`src/rtl/delay_line_arbiter.sv`:
```
// Round-robin arbiter sharing one two-phase self-timed delay line among clocked requesters.
// Define DELAY_ARB_TIMEOUT_EN to add the WAIT timeout and the ERR state.
module delay_line_arbiter #(
    parameter int unsigned NREQ        = 4,
    parameter int unsigned SYNC_STAGES = 2,
    parameter int unsigned CNT_W       = 8,
    parameter int unsigned TIMEOUT     = 200,
    localparam int unsigned IdW        = $clog2(NREQ)
) (
    input  logic             clk_i,
    input  logic             rst_ni,
    input  logic [NREQ-1:0]  req_i,
    output logic [NREQ-1:0]  ack_o,
    output logic [IdW-1:0]   grant_id_o,
    output logic             busy_o,
    output logic             dl_in_r_o,
    input  logic             dl_out_r_i,
    output logic [CNT_W-1:0] lat_cnt_o,
    output logic             lat_valid_o,
    output logic             err_o
);

    if (NREQ < 2 || NREQ > 8 || SYNC_STAGES < 2 || TIMEOUT >= (2 ** CNT_W) - 1) begin : g_bad_cfg
        $error("delay_line_arbiter: illegal parameter combination");
    end

`ifdef DELAY_ARB_TIMEOUT_EN
    typedef enum logic [1:0] {StIdle, StWait, StAck, StErr} state_e;
    localparam logic [CNT_W-1:0] TimeoutVal = CNT_W'(TIMEOUT);
    logic err_q, err_d;
`else
    typedef enum logic [1:0] {StIdle, StWait, StAck} state_e;
`endif

    state_e           state_q, state_d;
    logic [IdW-1:0]   grant_q, grant_d;
    logic [IdW-1:0]   last_q, last_d;
    logic             dl_in_q, dl_in_d;
    logic [CNT_W-1:0] cnt_q, cnt_d;
    logic [CNT_W-1:0] lat_q, lat_d;
    logic             lat_valid_q, lat_valid_d;
    logic [NREQ-1:0]  ack_q, ack_d;

    // sync_q[SYNC_STAGES] is a history copy of the last synchronizer stage for edge detection.
    logic [SYNC_STAGES:0] sync_q;
    logic                 ret_edge;
    logic [IdW-1:0]       winner;
    logic [NREQ-1:0]      grant_oh;
    int unsigned          idx;
    logic                 found;

    assign ret_edge = sync_q[SYNC_STAGES] ^ sync_q[SYNC_STAGES-1];
    assign grant_oh = {{(NREQ-1){1'b0}}, 1'b1} << grant_q;

    // First requester at or after last_q+1, wrapping modulo NREQ.
    always_comb begin
        winner = last_q;
        found  = 1'b0;
        idx    = 0;
        for (int unsigned i = 1; i <= NREQ; i++) begin
            idx = (32'(last_q) + i) % NREQ;
            if (!found && req_i[IdW'(idx)]) begin
                winner = IdW'(idx);
                found  = 1'b1;
            end
        end
    end

    always_comb begin
        state_d     = state_q;
        grant_d     = grant_q;
        last_d      = last_q;
        dl_in_d     = dl_in_q;
        cnt_d       = cnt_q;
        lat_d       = lat_q;
        lat_valid_d = 1'b0;
        ack_d       = ack_q;
`ifdef DELAY_ARB_TIMEOUT_EN
        err_d       = err_q;
`endif
        unique case (state_q)
            StIdle: begin
                if (|req_i) begin
                    grant_d = winner;
                    dl_in_d = ~dl_in_q;
                    cnt_d   = '0;
                    state_d = StWait;
                end
            end
            StWait: begin
                if (ret_edge) begin
                    lat_d       = cnt_q;
                    lat_valid_d = 1'b1;
                    ack_d       = grant_oh;
                    state_d     = StAck;
`ifdef DELAY_ARB_TIMEOUT_EN
                end else if (cnt_q == TimeoutVal) begin
                    lat_d   = TimeoutVal;
                    err_d   = 1'b1;
                    ack_d   = grant_oh;
                    state_d = StErr;
`endif
                end else if (cnt_q != '1) begin
                    cnt_d = cnt_q + 1'b1;
                end
            end
`ifdef DELAY_ARB_TIMEOUT_EN
            StAck, StErr: begin
`else
            StAck: begin
`endif
                if (!req_i[grant_q]) begin
                    ack_d   = '0;
                    last_d  = grant_q;
                    state_d = StIdle;
`ifdef DELAY_ARB_TIMEOUT_EN
                    err_d   = 1'b0;
`endif
                end
            end
            default: state_d = StIdle;
        endcase
    end

    always_ff @(posedge clk_i or negedge rst_ni) begin
        if (!rst_ni) begin
            state_q     <= StIdle;
            grant_q     <= '0;
            last_q      <= IdW'(NREQ - 1);
            dl_in_q     <= 1'b0;
            cnt_q       <= '0;
            lat_q       <= '0;
            lat_valid_q <= 1'b0;
            ack_q       <= '0;
            sync_q      <= '0;
`ifdef DELAY_ARB_TIMEOUT_EN
            err_q       <= 1'b0;
`endif
        end else begin
            state_q     <= state_d;
            grant_q     <= grant_d;
            last_q      <= last_d;
            dl_in_q     <= dl_in_d;
            cnt_q       <= cnt_d;
            lat_q       <= lat_d;
            lat_valid_q <= lat_valid_d;
            ack_q       <= ack_d;
            sync_q      <= {sync_q[SYNC_STAGES-1:0], dl_out_r_i};
`ifdef DELAY_ARB_TIMEOUT_EN
            err_q       <= err_d;
`endif
        end
    end

    assign ack_o       = ack_q;
    assign grant_id_o  = grant_q;
    assign busy_o      = (state_q != StIdle);
    assign dl_in_r_o   = dl_in_q;
    assign lat_cnt_o   = lat_q;
    assign lat_valid_o = lat_valid_q;
`ifdef DELAY_ARB_TIMEOUT_EN
    assign err_o       = err_q;
`else
    assign err_o       = 1'b0;
`endif

endmodule

```
`config.mk`:
```
export PLATFORM = ihp-sg13g2
export DESIGN_NAME = delay_line_arbiter
export DESIGN_NICKNAME = d
export VERILOG_FILES = /design/src/rtl/delay_line_arbiter.sv
export SDC_FILE = /design/constraint.sdc
export NUM_CORES = 1
export LEC_CHECK = 0
export BUFFER_PORTS_ARGS = -buffer_cell sg13g2_buf_1
export CAP_MARGIN = 5
export CELL_PAD_IN_SITES_DETAIL_PLACEMENT = 0
export CELL_PAD_IN_SITES_GLOBAL_PLACEMENT = 1
export CORE_UTILIZATION = 48
export CTS_CLUSTER_SIZE = 5
export DETAILED_ROUTE_END_ITERATION = 12
export PLACE_DENSITY = 0.95
export SLEW_MARGIN = 20
export SYNTH_ARGS = -nofsm -noshare
export SYNTH_HDL_FRONTEND = slang
export SYNTH_SLANG_ARGS = --single-unit
```
`constraint.sdc`:
```
create_clock -name clk_i -period 3.55 [get_ports clk_i]
set_clock_uncertainty 0.15 [all_clocks]
set_input_delay 0.1775 -clock clk_i [delete_from_list [all_inputs] [get_ports clk_i]]
set_output_delay 0.1775 -clock clk_i [all_outputs]
set_load 0.02 [all_outputs]
```
==> results.sh, run 1 <==
export IMPL_status="finished, final reports clean"
export IMPL_antenna_left=0
export IMPL_multi_input_area_sq_um=1060
export IMPL_netlist_area_sq_um=2740
export IMPL_worst_slew_pin_slew_ns=0.315
export IMPL_cts_made_buffers=9
export IMPL_grt_pass1_vias=1223
export IMPL_layout_common_cells="buf_1 (33), dfrbpq_1 (31), inv_1 (17), o21ai_1 (17)"
export IMPL_worst_r2r_setup_slack_ns=2.09
export IMPL_antenna_found_initial=0
export IMPL_syn_inst=156
export IMPL_rows=19
export IMPL_cts_tree="done"
export IMPL_clock_latency_ns=0.22
export IMPL_grt_overflow=0
export IMPL_n_antenna_cell=0
export IMPL_die_h_um=111
export IMPL_core_area_sq_um=5380
export IMPL_cts_root_buf="buf_4"
export IMPL_gp_congestion=0.459
export IMPL_register_area_sq_um=1520
export IMPL_start_util_pct=50.9
export IMPL_fin_crit_sh_pct=41.2
export IMPL_critPathArrivalTime_ns=1.40
export IMPL_endpoint_kind="flop"
export IMPL_synth_warning_count=1
export IMPL_fin_nets=202
export IMPL_ir_worst_vdd_uv=3660
export IMPL_hp_class="flop to flop"
export IMPL_setup_violations=0
export IMPL_track_usage_pct=5.64
export IMPL_synthesis_nets=163
export IMPL_critical_path_class="flop to flop"
export IMPL_fin_ws_ns=2.09
export IMPL_drc_errors=0
export IMPL_drive_gt1_share_pct=8.76
export IMPL_dp_hpwl_um=3530
export IMPL_cts_hold_buf=1
export IMPL_worstPathMaxFanout=8
export IMPL_clock_sinks=31
export IMPL_clkTransAtPathRegs_ns=0.04
export IMPL_period_needed_ns=1.46
export IMPL_via_count=1216
export IMPL_hold_viol=0
export IMPL_routed_wl_um=4530
export IMPL_required_ns=3.49
export IMPL_clockBufferDepth=2
export IMPL_p_leak_nw=155
export IMPL_nFillCells=301
export IMPL_yosysSeqAreaShare_pct=55.5
export IMPL_htreeDepth=3
export IMPL_cts_resized=0
export IMPL_syn_area_per_cell_sq_um=17.6
export IMPL_wl_per_cell_um=23.3
export IMPL_timing_critical_path_cells="nor2b_1 > a22oi_1 > buf_1 > or4_2 > o21ai_1"
export IMPL_area_delta_synth_final_pct=12.1
export IMPL_ys_ff_latch=31
export IMPL_slowest_stage="or4_2"
export IMPL_fmax_mhz=683
export IMPL_drv_fanout=0
export IMPL_dieArea_sq_um=12200
export IMPL_yosysUniqueCellTypes=35
export IMPL_relSlewSlack_pct=87.4
export IMPL_drt_first_pass_iters=4
export IMPL_drt_iter0_drc=96
export IMPL_cts_setup_buffers=0
export IMPL_io_buffers=23
export IMPL_start_kind="flop"
export IMPL_slew_violations=0
export IMPL_rsz0062_at_grt="false"
export IMPL_layout_commonest_cell="buf_1"
export IMPL_grt_pass1_wl_um=7430
export IMPL_nWellTaps=0
export IMPL_io_pins=25
export IMPL_grt_max_degree=9
export IMPL_die_width_um=111
export IMPL_critPathMaxStageDelay_ns=0.27
export IMPL_power_density_nw_per_um2=379
export IMPL_viasPerCell=6.27
export IMPL_pre_cts_ws_ns=2.13
export IMPL_maxCapViolCount=0
export IMPL_tns_ns=0
## worst paths after layout
kind                            start      endpoint  cells past startpoint
max in group asynchronous      rst_ni  lat_cnt_o[1]                      3
min reg2reg                 sync_q[0]     sync_q[1]                      0
max                        state_q[0]      cnt_q[4]                      5
max reg2reg                state_q[0]      cnt_q[4]                      5
min in group asynchronous      rst_ni     dl_in_r_o                      1
min                         sync_q[0]     sync_q[1]                      0
## per-stage QoR
step	power, W	util (%)	cells	hold slack, ns	cell area [sq um]
3_3_place_gp	0.000978	54.2	183	0.0368	2920
4_1_cts	0.00117	57.1	194	0.0483	3070
5_1_grt	0.00123	57.1	194	0.0565	3070
3_5_place_dp	0.000997	54.2	183	0.0385	2920
6_report	0.00116	57.1	194	0.0487	3070
2_1_floorplan	0.000900	-	156	0.0336	2740
## routing by layer
metal   up-vias  wire (um)  global-route usage (%)
Metal4        0        167                   0.118
Metal2      542       2420                    14.8
Metal3       32       1940                    8.49
Metal1      642          -                       -
Metal5        -          0                       0
## kinds of logic after synthesis
logic type | Yosys count | synth area share (%)
mux | 3 | 2.78
xor+xnor | 3 | 1.59
compound gates | 34 | 12.7
flops | 31 | 55.5
buf+inv | 22 | 5.43
other cells | 1 | 0.265
simple gates | 62 | 21.8
## cell usage after synthesis, drive strengths merged
library cell	number	share of area, %
nor4	3	1.6
and2	3	0.99
and3	2	0.93
mux2	2	1.4
a21o	5	2.3
buf	6	2.3
nor3	10	3.6
a221oi	2	1.1
o21ai	17	5.6
nand2b	1	0.33
a22oi	5	2.0
tielo	1	0.27
nand2	13	3.6
inv	16	3.2
nand3	5	1.7
mux4	1	1.4
nor2b	2	0.66
xnor2	1	0.53
a21oi	5	1.7
or4	4	2.3
nand3b	2	0.93
dfrbpq	31	55
nor2	12	3.2
or2	3	1.1
and4	1	0.53
xor2	2	1.1
or3	1	0.46
## state kept, by name, summed over array words and instances (netlist names)
name and flops:
state_q 2, grant_id_o 2, cnt_q 8, sync_q 3, ack_o 4, last_q 2, lat_valid_o 1, lat_cnt_o 8
dl_in_r_o 1
## layout make-up
cell class                      instances  area share (%)
Inverter                               16            2.84
Multi-Input combinational cell        102            34.7
Clock buffer                            9            4.26
Timing Repair Buffer                   34            8.34
Sequential cell                        31            49.5
Clock inverter                          1           0.177
Tie cell                                1           0.237
## where the power goes
| group | internal [W] | switching [W] |
|---|---|---|
| Sequential | 0.000614 | 0.0000590 |
| Clock | 0.0000932 | 0.0000775 |
| Combinational | 0.000126 | 0.000192 |
| Total | 0.000833 | 0.000328 |
## worst max-delay path, delay by kind of cell (launching register included)
family                 cells  cell delay [ns]
AO/OA/AOI/OAI              2             0.28
buffers and inverters      1             0.18
AND/OR/NAND/NOR            2             0.50
flip-flops                 1             0.23
Power figures use the tool's default switching activity.
==> inputs of run 2 (changes only) <==
--- a/config.mk
+++ b/config.mk
@@ -5,14 +5,15 @@
 export SDC_FILE = /design/constraint.sdc
 export NUM_CORES = 1
 export LEC_CHECK = 0
+export ABC_AREA = 1
 export BUFFER_PORTS_ARGS = -buffer_cell sg13g2_buf_1
 export CAP_MARGIN = 5
 export CELL_PAD_IN_SITES_DETAIL_PLACEMENT = 0
 export CELL_PAD_IN_SITES_GLOBAL_PLACEMENT = 1
-export CORE_UTILIZATION = 48
+export CORE_UTILIZATION = 40
 export CTS_CLUSTER_SIZE = 5
 export DETAILED_ROUTE_END_ITERATION = 12
-export PLACE_DENSITY = 0.95
+export PLACE_DENSITY = 0.89
 export SLEW_MARGIN = 20
 export SYNTH_ARGS = -nofsm -noshare
 export SYNTH_HDL_FRONTEND = slang
==> constraint.sdc (replaced) <==
create_clock -name clk_i -period 1.25 [get_ports clk_i]
set_clock_uncertainty 0.15 [all_clocks]
set_input_delay 0.0625 -clock clk_i [delete_from_list [all_inputs] [get_ports clk_i]]
set_output_delay 0.0625 -clock clk_i [all_outputs]
set_load 0.02 [all_outputs]
==> run 2 against run 1 <==
  * Sequential power rose to 2.7 times the previous value
  * Sequential share of layout area down 5.6 points
  * Non-clock buffer count up 20
  * First-iteration DRC count down 53%
  * Total power rose to 3.0 times the previous value
  * Highest routed layer unchanged
  * Synthesized cell count up 26%
==> results.sh, run 2 <==
export IMPL_status="finished, final reports clean"
export IMPL_drv_fanout=0
export IMPL_grt_pass1_wl_um=7990
export IMPL_synth_top_area_cell="dfrbpq_1"
export IMPL_use_metal4_pct=0
export IMPL_p_leak_nw=240
export IMPL_hp_class="primary input to asynchronous set/reset pin"
export IMPL_io_pins=25
export IMPL_core_area_sq_um=7070
export IMPL_netlist_area_sq_um=2910
export IMPL_fmax_mhz=819
export IMPL_clockBufferDepth=2
export IMPL_die_h_um=120
export IMPL_start_kind="flop"
export IMPL_synthTopCellsByCount="nand2_1 (45), dfrbpq_1 (31), inv_1 (25)"
export IMPL_maxCapViolCount=0
export IMPL_cts_made_buffers=9
export IMPL_drive_gt1_share_pct=13.2
export IMPL_synth_top_area_share_pct=52.2
export IMPL_drc_errors=0
export IMPL_syn_area_per_cell_sq_um=14.8
export IMPL_dp_hpwl_um=3800
export IMPL_fin_nets=265
export IMPL_ys_top_cells_by_area="dfrbpq_1 (52%), nand2_1 (11%), nor2_1 (5.0%)"
export IMPL_grt_util_metal3_pct=7.67
export IMPL_ys_ff_latch=31
export IMPL_synth_warning_count=1
export IMPL_area_delta_synth_final_pct=19.4
export IMPL_syn_inst=197
export IMPL_hold_viol=0
export IMPL_endpoint_kind="flop"
export IMPL_drt_first_pass_iters=3
export IMPL_start_util_pct=41.1
export IMPL_fin_ws_ns=0.0294
export IMPL_layout_commonest_cell="buf_1"
export IMPL_p_total_w=0.00348
export IMPL_io_buffers=23
export IMPL_track_usage_pct=5.01
export IMPL_viasPerCell=5.50
export IMPL_antenna_found_initial=0
export IMPL_worst_slew_pin_slew_ns=0.230
export IMPL_htreeDepth=3
export IMPL_grt_overflow=0
export IMPL_synthesis_nets=204
export IMPL_fin_crit_sh_pct=97.6
export IMPL_wl_metal2_um=2840
export IMPL_ir_worst_vdd_uv=4590
export IMPL_die_width_um=120
export IMPL_layout_common_cells="buf_1 (51), nand2_1 (42), dfrbpq_1 (28)"
export IMPL_relSlewSlack_pct=90.8
export IMPL_yosysSeqAreaShare_pct=52.2
export IMPL_setup_violations=0
export IMPL_routed_wl_um=5010
export IMPL_cts_root_buf="buf_4"
export IMPL_rsz0062_at_grt="true"
export IMPL_clkTransAtPathRegs_ns=0.04
export IMPL_yosysUniqueCellTypes=24
export IMPL_use_metal2_pct=13.0
export IMPL_wl_per_cell_um=19.5
export IMPL_drt_iter0_drc=45
export IMPL_cts_tree="done"
export IMPL_critPathArrivalTime_ns=1.17
export IMPL_synth_main_ff_cell="dfrbpq_1"
export IMPL_grt_max_degree=9
export IMPL_gp_congestion=0.452
export IMPL_worstPathMaxFanout=7
export IMPL_grt_busiest_layer="Metal2"
export IMPL_nWellTaps=0
export IMPL_grt_pass1_vias=1425
export IMPL_rows=22
export IMPL_wl_metal3_um=2120
export IMPL_pre_cts_ws_ns=0.0124
export IMPL_n_antenna_cell=0
export IMPL_critical_path_class="flop to flop"
export IMPL_dieArea_sq_um=14500
export IMPL_slew_violations=0
export IMPL_period_needed_ns=1.22
export IMPL_synth_most_common_cell="nand2_1"
export IMPL_required_ns=1.20
export IMPL_wl_metal4_um=56
export IMPL_antenna_left=0
export IMPL_clock_sinks=31
export IMPL_power_density_nw_per_um2=1000
export IMPL_via_count=1414
export IMPL_clock_latency_ns=0.22
## run 2: cell count changes in the layout (fill, tap and decap cells not counted), moves of 4 or more
cell / change
inv_1: +8
nand3_1: +10
buf_1: +18
nand2_2: +7
inv_2: +4
nand2_1: +30
nor2_1: +7
a21o_1: -5
nor2_2: +4
a22oi_1: -5
## run 2: final timing paths
kind | start | endpoint | slack, ns | cells past startpoint
worst max-delay path | cnt_q[0] | cnt_q[4] | 0.03 | 8
worst min-delay path | rst_ni | lat_cnt_o[4] | 0.01 | 1
worst max register to register | cnt_q[0] | cnt_q[4] | 0.03 | 8
worst min register to register | sync_q[0] | sync_q[1] | 0.05 | 0
max in group asynchronous | rst_ni | ack_o[3] | 0.64 | 2
min in group clk_i | sync_q[0] | sync_q[1] | 0.05 | 0
## run 2: timing repair
action | 4_1_cts | 5_1_grt
setup endpoints to repair | 0 | 14
hold endpoints to repair | 1 | 0
hold buffers | 1 | 0
gates resized for setup | 0 | 12
setup buffers | 0 | 9
## run 2: logic make-up after synthesis
| logic type | count (synthesis) | share of synthesized area [%] |
|---|---|---|
| and+or+nand+nor | 108 | 31.0 |
| buffers and inverters | 32 | 7.05 |
| DFF | 31 | 52.2 |
| AOI/OAI and AO/OA | 18 | 5.62 |
| xor gates and xnor gates | 4 | 2.00 |
| muxes | 3 | 1.87 |
| other | 1 | 0.250 |
## run 2: routing by layer
layer	up-vias	share of wire (%)
Metal5	-	0
Metal4	0	1.1
Metal2	631	57
Metal1	769	-
Metal3	14	42
## run 2: power breakdown
group          switching [W]  internal, W
registers           0.000113      0.00169
logic               0.000732     0.000449
clock network       0.000229     0.000265
## run 2: metrics by stage
stage / std cells / cell area (sq um) / util [%] / TNS (ns) / hold slack (ns)
final: 257 / 3470 / 49.1 / 0 / 0.0129
after detailed placement: 237 / 3200 / 45.2 / 0 / -0.00362
after global routing: 257 / 3470 / 49.1 / -0.280 / 0.0188
after global placement: 237 / 3200 / 45.2 / 0 / -0.00234
after floorplan: 197 / 2910 / - / 0 / -0.0553
after CTS: 248 / 3350 / 47.4 / 0 / 0.0255
## run 2: final cells by class
type | count | area (sq um)
multi-input cells | 133 | 1210
inverters | 28 | 160
clock buffers | 9 | 131
fillers | 410 | 3600
flip-flops and latches | 31 | 1520
tie cells | 1 | 7.26
repair buffers | 54 | 434
clock inverters | 1 | 5.44
## run 2: critical path, cell delays in order, from the launching register on
cell,delay (ns)
dfrbpq_2,0.19
nand2_2,0.06
nor4_2,0.21
nand2_2,0.10
nor2_2,0.09
nand2_2,0.10
nand2_2,0.10
nand2_1,0.06
nand2_1,0.04
